## src/rtl/lcd_pkg.sv

```systemverilog
// Shared definitions for the ST7789V3 LCD init path: opcodes, META byte layout, sequencer states.
package lcd_pkg;

  localparam logic [7:0] CMD_SWRESET = 8'h01;
  localparam logic [7:0] CMD_SLPOUT  = 8'h11;
  localparam logic [7:0] CMD_CASET   = 8'h2A;
  localparam logic [7:0] CMD_RASET   = 8'h2B;
  localparam logic [7:0] CMD_INVON   = 8'h21;
  localparam logic [7:0] CMD_NORON   = 8'h13;
  localparam logic [7:0] CMD_DISPON  = 8'h29;

  // META byte: [5:0] argument count, [6] long delay, [7] short delay (long wins if both set)
  localparam int         META_LONG_BIT  = 6;
  localparam int         META_SHORT_BIT = 7;
  localparam logic [5:0] META_ARG_MASK  = 6'h3F;

  typedef enum logic [2:0] {
    S_IDLE,
    S_CMD,
    S_META,
    S_ARG,
    S_DRAIN,
    S_DELAY,
    S_DONE
  } initseq_state_t;

endpackage

```

## src/rtl/lcd_dly_timer.sv

```systemverilog
// Load/count-down delay timer; o_last marks the final cycle of a loaded wait of i_load_val+1 cycles.
// No backpressure: a new i_load restarts the count at any time.
module lcd_dly_timer #(
  parameter int CTR_W = 24
) (
  input  logic             clk,
  input  logic             rst,
  input  logic             i_load,
  input  logic [CTR_W-1:0] i_load_val,
  output logic             o_last
);

  logic [CTR_W-1:0] r_cnt;

  always_ff @(posedge clk or negedge rst) begin
    if (!rst) begin
      r_cnt <= '0;
    end else if (i_load) begin
      r_cnt <= i_load_val;
    end else if (r_cnt != '0) begin
      r_cnt <= r_cnt - CTR_W'(1);
    end
  end

  assign o_last = (r_cnt <= CTR_W'(1));

endmodule

```

## src/rtl/lcd_initseq_ctrl.sv

```systemverilog
// Walks the packed LCD init table and feeds the SPI byte serializer; first CMD byte offered one cycle after start.
// tx_valid/tx_byte hold until tx_ready; post-command delays wait for ser_idle before counting.
module lcd_initseq_ctrl
  import lcd_pkg::*;
#(
  parameter int SEQ_LEN          = 22,
  parameter int LONG_DLY_CYCLES  = 50,
  parameter int SHORT_DLY_CYCLES = 10,
  parameter int CTR_W            = 24
) (
  input  logic                         clk,
  input  logic                         rst,
  input  logic                         start,
  output logic [$clog2(SEQ_LEN+1)-1:0] rom_addr,
  input  logic [7:0]                   rom_data,
  output logic                         tx_valid,
  input  logic                         tx_ready,
  output logic [7:0]                   tx_byte,
  output logic                         tx_rs,
  input  logic                         ser_idle,
  output logic                         busy,
  output logic                         done,
  output logic                         err
);

  localparam int PTR_W = $clog2(SEQ_LEN+1);
  localparam logic [PTR_W-1:0] END_PTR  = PTR_W'(SEQ_LEN);
  // The DRAIN cycle that sees ser_idle is the first cycle of the delay window.
  localparam logic [CTR_W-1:0] LONG_LD  = CTR_W'(LONG_DLY_CYCLES - 1);
  localparam logic [CTR_W-1:0] SHORT_LD = CTR_W'(SHORT_DLY_CYCLES - 1);

  initseq_state_t   r_state;
  logic [PTR_W-1:0] r_ptr;
  logic [5:0]       r_args;
  logic             r_long;
  logic             r_short;
  logic             r_tx_valid;
  logic             r_tx_rs;
  logic             r_busy;
  logic             r_done;
  logic             r_err;

  logic [PTR_W-1:0] w_ptr_inc;
  logic             w_at_end;
  logic             w_inc_at_end;
  logic             w_xfer;
  logic [5:0]       w_meta_n;
  logic             w_meta_dly;
  logic             w_tmr_load;
  logic [CTR_W-1:0] w_tmr_val;
  logic             w_tmr_last;

  assign w_ptr_inc    = r_ptr + PTR_W'(1);
  assign w_at_end     = (r_ptr == END_PTR);
  assign w_inc_at_end = (w_ptr_inc == END_PTR);
  assign w_xfer       = r_tx_valid && tx_ready;
  assign w_meta_n     = rom_data[5:0] & META_ARG_MASK;
  assign w_meta_dly   = rom_data[META_LONG_BIT] | rom_data[META_SHORT_BIT];
  assign w_tmr_load   = (r_state == S_DRAIN) && ser_idle;
  assign w_tmr_val    = r_long ? LONG_LD : SHORT_LD;

  lcd_dly_timer #(.CTR_W(CTR_W)) u_dly (
    .clk        (clk),
    .rst        (rst),
    .i_load     (w_tmr_load),
    .i_load_val (w_tmr_val),
    .o_last     (w_tmr_last)
  );

  // tx_valid is precomputed on every transition into CMD/ARG so it is low when the table is exhausted.
  always_ff @(posedge clk or negedge rst) begin
    if (!rst) begin
      r_state    <= S_IDLE;
      r_ptr      <= '0;
      r_args     <= '0;
      r_long     <= 1'b0;
      r_short    <= 1'b0;
      r_tx_valid <= 1'b0;
      r_tx_rs    <= 1'b0;
      r_busy     <= 1'b0;
      r_done     <= 1'b0;
      r_err      <= 1'b0;
    end else begin
      case (r_state)
        S_IDLE, S_DONE: begin
          if (start) begin
            r_ptr      <= '0;
            r_done     <= 1'b0;
            r_err      <= 1'b0;
            r_busy     <= 1'b1;
            r_tx_valid <= (END_PTR != '0);
            r_tx_rs    <= 1'b0;
            r_state    <= S_CMD;
          end
        end
        S_CMD: begin
          if (w_at_end) begin
            r_tx_valid <= 1'b0;
            r_busy     <= 1'b0;
            r_done     <= 1'b1;
            r_state    <= S_DONE;
          end else if (w_xfer) begin
            r_ptr      <= w_ptr_inc;
            r_tx_valid <= 1'b0;
            r_state    <= S_META;
          end
        end
        S_META: begin
          if (w_at_end) begin
            r_err   <= 1'b1;
            r_busy  <= 1'b0;
            r_done  <= 1'b1;
            r_state <= S_DONE;
          end else begin
            r_args  <= w_meta_n;
            r_long  <= rom_data[META_LONG_BIT];
            r_short <= rom_data[META_SHORT_BIT];
            r_ptr   <= w_ptr_inc;
            if (w_meta_n != '0) begin
              r_tx_valid <= !w_inc_at_end;
              r_tx_rs    <= 1'b1;
              r_state    <= S_ARG;
            end else if (w_meta_dly) begin
              r_state <= S_DRAIN;
            end else begin
              r_tx_valid <= !w_inc_at_end;
              r_tx_rs    <= 1'b0;
              r_state    <= S_CMD;
            end
          end
        end
        S_ARG: begin
          if (w_at_end) begin
            r_tx_valid <= 1'b0;
            r_err      <= 1'b1;
            r_busy     <= 1'b0;
            r_done     <= 1'b1;
            r_state    <= S_DONE;
          end else if (w_xfer) begin
            r_ptr  <= w_ptr_inc;
            r_args <= r_args - 6'd1;
            if (r_args != 6'd1) begin
              r_tx_valid <= !w_inc_at_end;
            end else if (r_long || r_short) begin
              r_tx_valid <= 1'b0;
              r_tx_rs    <= 1'b0;
              r_state    <= S_DRAIN;
            end else begin
              r_tx_valid <= !w_inc_at_end;
              r_tx_rs    <= 1'b0;
              r_state    <= S_CMD;
            end
          end
        end
        S_DRAIN: begin
          if (ser_idle) begin
            r_state <= S_DELAY;
          end
        end
        S_DELAY: begin
          if (w_tmr_last) begin
            r_tx_valid <= !w_at_end;
            r_tx_rs    <= 1'b0;
            r_state    <= S_CMD;
          end
        end
        default: begin
          r_tx_valid <= 1'b0;
          r_state    <= S_IDLE;
        end
      endcase
    end
  end

  assign rom_addr = r_ptr;
  assign tx_valid = r_tx_valid;
  assign tx_byte  = r_tx_valid ? rom_data : 8'h00;
  assign tx_rs    = r_tx_rs;
  assign busy     = r_busy;
  assign done     = r_done;
  assign err      = r_err;

endmodule

```

## config.mk

```make
export PLATFORM = asap7
export DESIGN_NAME = lcd_initseq_ctrl
export DESIGN_NICKNAME = d
export VERILOG_FILES = /design/src/rtl/lcd_pkg.sv /design/src/rtl/lcd_dly_timer.sv /design/src/rtl/lcd_initseq_ctrl.sv
export SDC_FILE = /design/constraint.sdc
export NUM_CORES = 1
export LEC_CHECK = 0
export BUFFER_PORTS_ARGS = -buffer_cell BUFx3_ASAP7_75t_R
export CAP_MARGIN = 10
export CORE_MARGIN = 1
export CORE_UTILIZATION = 60
export CORNER = BC
export CTS_CLUSTER_SIZE = 16
export DETAILED_ROUTE_END_ITERATION = 7
export MAX_ROUTING_LAYER = M5
export PLACE_DENSITY = 0.82
export SYNTH_ARGS = -nofsm -noshare
export SYNTH_HDL_FRONTEND = slang
export SYNTH_SLANG_ARGS = --single-unit
```

## constraint.sdc

```tcl
# times in ps, capacitances in fF
create_clock -name clk -period 240 [get_ports clk]
set_input_delay 36 -clock clk [delete_from_list [all_inputs] [get_ports clk]]
set_output_delay 36 -clock clk [all_outputs]
set_load 2 [all_outputs]
```

==> results.yml, run 1 <==
pwr:
  switching_share: 0.419
  power.internal_w: 0.000990
  power.switching_w: 0.000715
  clkPwrFrac: 0.079
  p_total_w: 0.00170
  power.density_mw_per_mm2: 35100
  ir_worst_vdd_mv: 7.74
  p_leak_nw: 25.6
  pwr-share-seq: 0.333
  combPwrFrac: 0.588
setup_path:
  cp.arrival_ps: 251
  crit_fanout: 4
  crit_path_cell_trace: "AND5x2 > AND5x2 > AO21x2 > AND3x1 > AND5x1 > AO21x2"
  reg2reg_depth: 6
  worstSetupPathType: "flip-flop to flip-flop"
  worst_ep_required_time_ps: 269
  critical-path-top-delay-family: "simple AND/OR/NAND/NOR gates"
  path_buf_inv: 0
  cp-end-kind: "flip-flop"
  reg2reg_from: "u_dly.r_cnt[11]"
  cp_slowest_cell: "DFFASRHQNx1"
  critPathMaxStageDelay_ps: 55
  start_kind: "flip-flop"
  rrSetupSlack_ps: 18
  worstReg2RegEnd: "tx_rs"
  path_depth: 6
layout:
  fin_nets: 392
  fill_cells: 387
  area_growth_pct: 16.8
  drive_above_1_share: 0.334
  mostFrequentLayoutCells: "DFFASRHQNx1 (45), TIEHIx1 (45), BUFx3 (41)"
  n_antenna_cell: 0
clock_network:
  clock_path_buffers: 2
  numCtsBuffers: 5
  tritoncts: "done"
  clk_pin_slew_ps: 30
  cts.hold.buffers_added: 0
  cts-root-buf: "BUFx2"
  cts_sinks: 45
  cts_resized: 0
  htree_levels: 2
  clock_latency_ps: 42
  cts_setup_buffers: 0
timing:
  tightest_slew_ps: 104
  timing_max_transition_violations_final: 0
  finClkSkew_ps: 4.15
  fmax_mhz: 4500
  min_period_over_period: 0.925
  hold_viol: 0
  setup_violations: 0
  rsz0062_at_grt: "false"
  slew_headroom: 0.675
  setup_tns_ps: 0
  fin_crit_ps: 222
global_routing:
  grt_pass1_vias: 2761
  grt_pass1_wl_mm: 1.25
  grt_usage: 0.115
  grt-ovfl-total: 0
  grt_max_degree: 46
floorplanning:
  pin_count: 31
  coreArea_um2: 66.9
  die_y_um: 10.3
  initial_utilization: 0.621
  die-area_um2: 107
  die_w_um: 10.3
  num_rows: 30
place:
  place_hpwl_um: 571
  port_buffers: 30
  place_congestion: 0.608
yosys:
  ys_seq_area_frac: 0.411
  synth.distinct_cells: 32
  synthesis.instances: 299
  ys_ff_latch: 45
  async_flop_share: 1.00
  synth_ff_type: "DFFASRHQNx1"
  synth_area_um2: 41.5
  avgSynthCellArea_um2: 0.139
  ys.warnings.count: 1
routing:
  postRouteAntennaNets: 0
  wl_um: 754
  vias: 3017
  drc: 0
  via_per_inst: 6.86
  wl_per_cell_um: 1.71
  firstDrtPassIters: 4
  drtIter0Drc: 114
job:
  maxCapViolCount: 0
status:
  status: "finished, final reports clean"
worst_hold_path:
  hp-class: "primary input to async pin"
-- flip-flops by register name, indices dropped and copies added (netlist names) --
| register | count |
|---|---|
| r_state | 3 |
| err | 1 |
| busy | 1 |
| tx_rs | 1 |
| tx_valid | 1 |
| r_args | 6 |
| r_short | 1 |
| done | 1 |
| u_dly.r_cnt | 24 |
| r_long | 1 |
| rom_addr | 5 |
-- cell type report --
type | count | area, um^2 | share of cell area
clock buffer | 6 | 0.437 | 0.00902
clock inverter | 2 | 0.175 | 0.00361
inverter | 22 | 0.991 | 0.0204
multi-input combinational | 219 | 22.5 | 0.465
sequential | 45 | 17.1 | 0.352
tap | 60 | 1.75 | 0.0361
tie | 45 | 1.97 | 0.0406
timing repair buffer | 41 | 3.59 | 0.0739
-- power by group through the flow --
stage | Clock [W] | Combinational (W) | Sequential, W
after global placement | 0 | 0.000988 | 0.000572
after global routing | 0.000145 | 0.00104 | 0.000577
final | 0.000135 | 0.00100 | 0.000567
after detailed placement | 0 | 0.000997 | 0.000575
after floorplan | 0 | 0.000863 | 0.000543
after CTS | 0.000138 | 0.00100 | 0.000567
-- through the flow --
stage	hold WS [ps]	utilization	cells	setup slack [ps]	instance area (um^2)
floorplan	19.1	-	343	27.6	43.5
global placement	36.1	0.716	432	26.1	47.9
detailed placement	37.3	0.716	432	24.9	47.9
CTS	4.16	0.725	440	19.0	48.5
global route	2.14	0.725	440	13.3	48.5
finish	2.69	0.725	440	18.0	48.5
-- how the worst max path moves through the flow --
stage,startpoint,to,slack (ps)
2_1_floorplan,u_dly.r_cnt[10],tx_rs,28
3_3_place_gp,u_dly.r_cnt[11],tx_rs,26
3_5_place_dp,u_dly.r_cnt[11],tx_rs,25
4_1_cts,u_dly.r_cnt[11],tx_rs,19
5_1_grt,u_dly.r_cnt[11],tx_rs,13
6_report,u_dly.r_cnt[11],tx_rs,18
-- cells by family after synthesis --
group / Yosys count / share of synthesized area
simple gates: 126 / 0.287
compound gates: 82 / 0.213
flops: 45 / 0.411
buf+inv: 34 / 0.0456
xor+xnor: 11 / 0.0425
other cells: 1 / 0.00105
-- synthesized netlist by cell type (all sizes together) (3+ instances only) --
library cell	n	share of area
AND3	22	0.046
OAI21	5	0.014
AND4	14	0.034
AND5	5	0.022
NOR2	12	0.025
INV	22	0.024
OA211	6	0.017
OR3	14	0.029
NAND2	16	0.034
OAI22	3	0.011
AOI21	9	0.025
DFFASRHQN	45	0.41
AO22	5	0.016
XNOR2	11	0.042
OA21	16	0.039
AO21	30	0.064
BUF	12	0.022
AND2	37	0.078
-- metal layers --
layer,wire length [um],track usage,up-vias
M1,-,-,1174
M2,299,0.220,1644
M3,362,0.166,175
M4,73,0.0221,24
M5,18,0.0241,0
M6,0,-,0
M7,0,-,-
(Power assumes the default switching activity.)
==> run 2: changes to the inputs <==
--- a/config.mk
+++ b/config.mk
@@ -13,7 +13,7 @@
 export CTS_CLUSTER_SIZE = 16
 export DETAILED_ROUTE_END_ITERATION = 7
 export MAX_ROUTING_LAYER = M5
-export PLACE_DENSITY = 0.82
+export PLACE_DENSITY_LB_ADDON = 0.12
 export SYNTH_ARGS = -nofsm -noshare
 export SYNTH_HDL_FRONTEND = slang
 export SYNTH_SLANG_ARGS = --single-unit
==> results.yml, run 2 (synthesis gave the netlist of run 1 again) <==
status:
  status: "finished, final reports clean"
timing:
  whs_ps: 0.00133
  fmax_mhz: 4440
  timing_max_transition_violations_final: 0
  finClkSkew_ps: 4.31
  min_period_over_period: 0.938
  rsz0062_at_grt: "false"
  slew_headroom: 0.651
  setup_tns_ps: 0
  hold_viol: 0
  tightest_slew_ps: 112
  fin_crit_ps: 225
  setup_violations: 0
clock_network:
  cts.hold.buffers_added: 0
  htree_levels: 2
  tritoncts: "done"
  cts_setup_buffers: 0
  cts_resized: 0
  cts_sinks: 45
  clk_pin_slew_ps: 32
  clock_path_buffers: 2
  numCtsBuffers: 5
  cts-root-buf: "BUFx2"
  clock_latency_ps: 42
routing:
  firstDrtPassIters: 4
  wl_um: 782
  postRouteAntennaNets: 0
  via_per_inst: 7.01
  drtIter0Drc: 77
  wl_per_cell_um: 1.77
  drc: 0
  vias: 3097
layout:
  fin_nets: 394
  largest_register_ffs: 24
  n_antenna_cell: 0
  regMostFlops: "u_dly.r_cnt"
  area_growth_pct: 17.2
  mostFrequentLayoutCells: "DFFASRHQNx1 (45), TIEHIx1 (45), BUFx3 (43)"
  drive_above_1_share: 0.338
place:
  port_buffers: 30
  place_hpwl_um: 592
  place_congestion: 0.613
setup_path:
  reg2reg_depth: 6
  start_kind: "flip-flop"
  worstReg2RegEnd: "tx_rs"
  rrSetupSlack_ps: 15
  worst_ep_required_time_ps: 269
  cp.arrival_ps: 254
  worstSetupPathType: "flip-flop to flip-flop"
  reg2reg_from: "u_dly.r_cnt[11]"
  cp-end-kind: "flip-flop"
  crit_fanout: 4
worst_hold_path:
  hp-class: "primary input to async pin"
global_routing:
  grt_pass1_vias: 2893
  grt_usage: 0.118
  grt-ovfl-total: 0
  grt_pass1_wl_mm: 1.31
  grt_max_degree: 46
floorplanning:
  coreArea_um2: 66.9
  die_w_um: 10.3
  initial_utilization: 0.621
  die_y_um: 10.3
  num_rows: 30
  pin_count: 31
  die-area_um2: 107
pwr:
  p_leak_nw: 25.8
  ir_worst_vdd_mv: 7.29
  power.density_mw_per_mm2: 35300
job:
  maxCapViolCount: 0
==> run 2: per-stage QoR <==
| stage | cell area (um^2) | power (W) | util | setup slack [ps] | std cells |
|---|---|---|---|---|---|
| 2_1_floorplan | 43.5 | 0.00141 | - | 27.6 | 343 |
| 3_3_place_gp | 48.1 | 0.00157 | 0.718 | 25.4 | 434 |
| 3_5_place_dp | 48.1 | 0.00158 | 0.718 | 22.4 | 434 |
| 4_1_cts | 48.7 | 0.00172 | 0.727 | 16.4 | 442 |
| 5_1_grt | 48.7 | 0.00178 | 0.727 | 11.2 | 442 |
| 6_report | 48.7 | 0.00172 | 0.727 | 14.9 | 442 |
==> run 2: power breakdown <==
part / internal, W / leakage, nW / switching (W) / total, W
logic: 0.000535 / 20.4 / 0.000495 / 0.00103
registers: 0.000423 / 4.99 / 0.000131 / 0.000554
clock network: 0.0000395 / 0.391 / 0.0000973 / 0.000137
total: 0.000997 / 25.8 / 0.000723 / 0.00172
==> run 2: how the worst max path moves through the flow <==
stage	slack (ps)	to	startpoint	cells past startpoint
after CTS	16	tx_rs	u_dly.r_cnt[11]	6
after global routing	11	tx_rs	u_dly.r_cnt[11]	6
after detailed placement	22	tx_rs	u_dly.r_cnt[11]	6
final	15	tx_rs	u_dly.r_cnt[11]	6
after floorplan	28	tx_rs	u_dly.r_cnt[10]	6
after global placement	25	tx_rs	u_dly.r_cnt[11]	6
==> run 2: layer usage <==
metal | routed length [um] | up-vias | track usage
M4 | 83 | 24 | 0.0202
M1 | - | 1178 | -
M2 | 301 | 1683 | 0.225
M7 | 0 | - | -
M5 | 18 | 0 | 0.0234
M6 | 0 | 0 | -
M3 | 379 | 212 | 0.176
==> run 2: cell type report <==
| type | instances | area [um^2] |
|---|---|---|
| Tie cell | 45 | 1.97 |
| Fill cell | 349 | 18.2 |
| Tap cell | 60 | 1.75 |
| Multi-Input combinational cell | 219 | 22.5 |
| Sequential cell | 45 | 17.1 |
| Clock inverter | 2 | 0.175 |
| Inverter | 22 | 0.991 |
| Clock buffer | 6 | 0.437 |
| Timing Repair Buffer | 43 | 3.76 |
==> run 2: worst max-delay path, stage by stage, from the launching register on <==
cell and delay, ps:
DFFASRHQNx1 56, AND5x2 37, AND5x2 33, AO21x2 19, AND3x1 23, AND5x1 31, AO21x2 13
==> run 3: changes to the inputs <==
--- a/config.mk
+++ b/config.mk
@@ -5,15 +5,16 @@
 export SDC_FILE = /design/constraint.sdc
 export NUM_CORES = 1
 export LEC_CHECK = 0
-export BUFFER_PORTS_ARGS = -buffer_cell BUFx3_ASAP7_75t_R
 export CAP_MARGIN = 10
 export CORE_MARGIN = 1
-export CORE_UTILIZATION = 60
+export CORE_UTILIZATION = 63
 export CORNER = BC
 export CTS_CLUSTER_SIZE = 16
 export DETAILED_ROUTE_END_ITERATION = 7
+export DONT_BUFFER_PORTS = 1
 export MAX_ROUTING_LAYER = M5
 export PLACE_DENSITY_LB_ADDON = 0.12
+export SETUP_SLACK_MARGIN = 30.0
 export SYNTH_ARGS = -nofsm -noshare
 export SYNTH_HDL_FRONTEND = slang
 export SYNTH_SLANG_ARGS = --single-unit
==> results.yml, run 3 (synthesis gave the netlist of run 1 again) <==
status:
  status: "finished, final reports clean"
pwr:
  p_total_w: 0.00180
  power.density_mw_per_mm2: 36500
  p_leak_nw: 27.1
  ir_worst_vdd_mv: 7.74
clock_network:
  cts_sinks: 45
  clock_path_buffers: 2
  clk_pin_slew_ps: 33
  numCtsBuffers: 5
  tritoncts: "done"
  cts-root-buf: "BUFx2"
  clock_latency_ps: 42
  htree_levels: 2
timing:
  setup_tns_ps: 0
  finClkSkew_ps: 5.50
  tightest_slew_ps: 147
  hold_viol: 0
  fin_crit_ps: 207
  timing_max_transition_violations_final: 0
  rsz0062_at_grt: "false"
  setup_violations: 0
  min_period_over_period: 0.861
  slew_headroom: 0.541
  fmax_mhz: 4840
setup_path:
  cp-end-kind: "flip-flop"
  start_kind: "flip-flop"
  crit_fanout: 6
  worst_ep_required_time_ps: 269
  cp.arrival_ps: 236
  reg2reg_from: "r_state[2]"
  crit_start: "r_state[2]"
  worstSetupPathType: "flip-flop to flip-flop"
routing:
  postRouteAntennaNets: 0
  wl_um: 802
  wl_m3_um: 382
  drtIter0Drc: 60
  wl_m4_um: 99
  via_per_inst: 7.02
  wl_m2_um: 296
  wl_per_cell_um: 1.81
  vias: 3109
  firstDrtPassIters: 4
  drc: 0
layout:
  largest_register_ffs: 24
  regMostFlops: "u_dly.r_cnt"
  fill_cells: 325
  area_growth_pct: 18.9
  mostFrequentLayoutCells: "DFFASRHQNx1 (45), TIEHIx1 (45), BUFx3 (39)"
  drive_above_1_share: 0.361
  n_antenna_cell: 0
  multi_input_area_um2: 23.0
  fin_nets: 397
  ff_latch_area_um2: 17.1
floorplanning:
  die_y_um: 10.1
  coreArea_um2: 63.0
  num_rows: 29
  die_w_um: 10.1
  pin_count: 31
  initial_utilization: 0.659
  die-area_um2: 102
global_routing:
  grt_pass1_wl_mm: 1.24
  grt-ovfl-total: 0
  grt_usage: 0.123
  grt_pass1_vias: 2716
  grt_max_degree: 46
worst_hold_path:
  hp-class: "primary input to flip-flop"
  holdCritStartpoint: "rom_data[6]"
job:
  maxCapViolCount: 0
place:
  place_hpwl_um: 548
  place_congestion: 0.604
  port_buffers: 0
## run 3: timing repair
| item | CTS | global route |
|---|---|---|
| hold buffers | 4 | 0 |
| cloned | 0 | 1 |
| setup endpoints to repair | 13 | 14 |
| setup buffers | 15 | 15 |
| pin swaps | 0 | 9 |
| gates resized for setup | 1 | 7 |
| hold endpoints to repair | 48 | 0 |
## run 3: final cells by class
class / count / share of cell area
multi-input combinational: 219 / 0.466
sequential: 45 / 0.345
timing repair buffer: 46 / 0.0823
tie: 45 / 0.0398
tap: 58 / 0.0342
inverter: 22 / 0.0201
clock buffer: 6 / 0.00885
clock inverter: 2 / 0.00354
## run 3: worst max-delay path, stage by stage, from the launching register on
cell and delay [ps]:
DFFASRHQNx1 62, BUFx6f 20, BUFx3 13, NAND2x1 14
OR3x1 27, AND3x4 21, BUFx3 13, OAI21x1 5
AO21x2 17
## run 3: per-stage QoR
step / hold slack [ps] / area [um^2] / std cells / setup WS (ps) / utilization
2_1_floorplan: 19.1 / 43.5 / 343 / 30.2 / -
3_3_place_gp: 19.9 / 45.3 / 400 / 26.1 / 0.719
3_5_place_dp: 20.0 / 45.3 / 400 / 23.6 / 0.719
4_1_cts: 4.64 / 47.6 / 427 / 25.7 / 0.755
5_1_grt: 2.24 / 49.4 / 443 / 30.1 / 0.784
6_report: 5.16 / 49.4 / 443 / 33.3 / 0.784
## run 3: path summary, 6_finish.rpt
check / end / slack (ps) / cells after the start
worst max-delay path: tx_rs / 33 / 8
worst min-delay path: r_long / 5 / 2
worst max register to register: tx_rs / 33 / 8
worst min register to register: u_dly.r_cnt[23] / 36 / 1
max in group asynchronous: r_args[0] / 189 / 1
min in group asynchronous: rom_addr[3] / 17 / 1
## run 3: power by group
part / internal [W] / switching (W)
combinational: 0.000595 / 0.000539
clock: 0.0000399 / 0.0000954
sequential: 0.000423 / 0.000111
total: 0.00106 / 0.000746
## run 3: layer usage
metal | GRT usage | share of wire | vias up
M6 | - | 0 | 0
M5 | 0.0296 | 0.030 | 0
M7 | - | 0 | -
M3 | 0.179 | 0.48 | 217
M1 | - | - | 1184
M4 | 0.0235 | 0.12 | 23
M2 | 0.230 | 0.37 | 1685
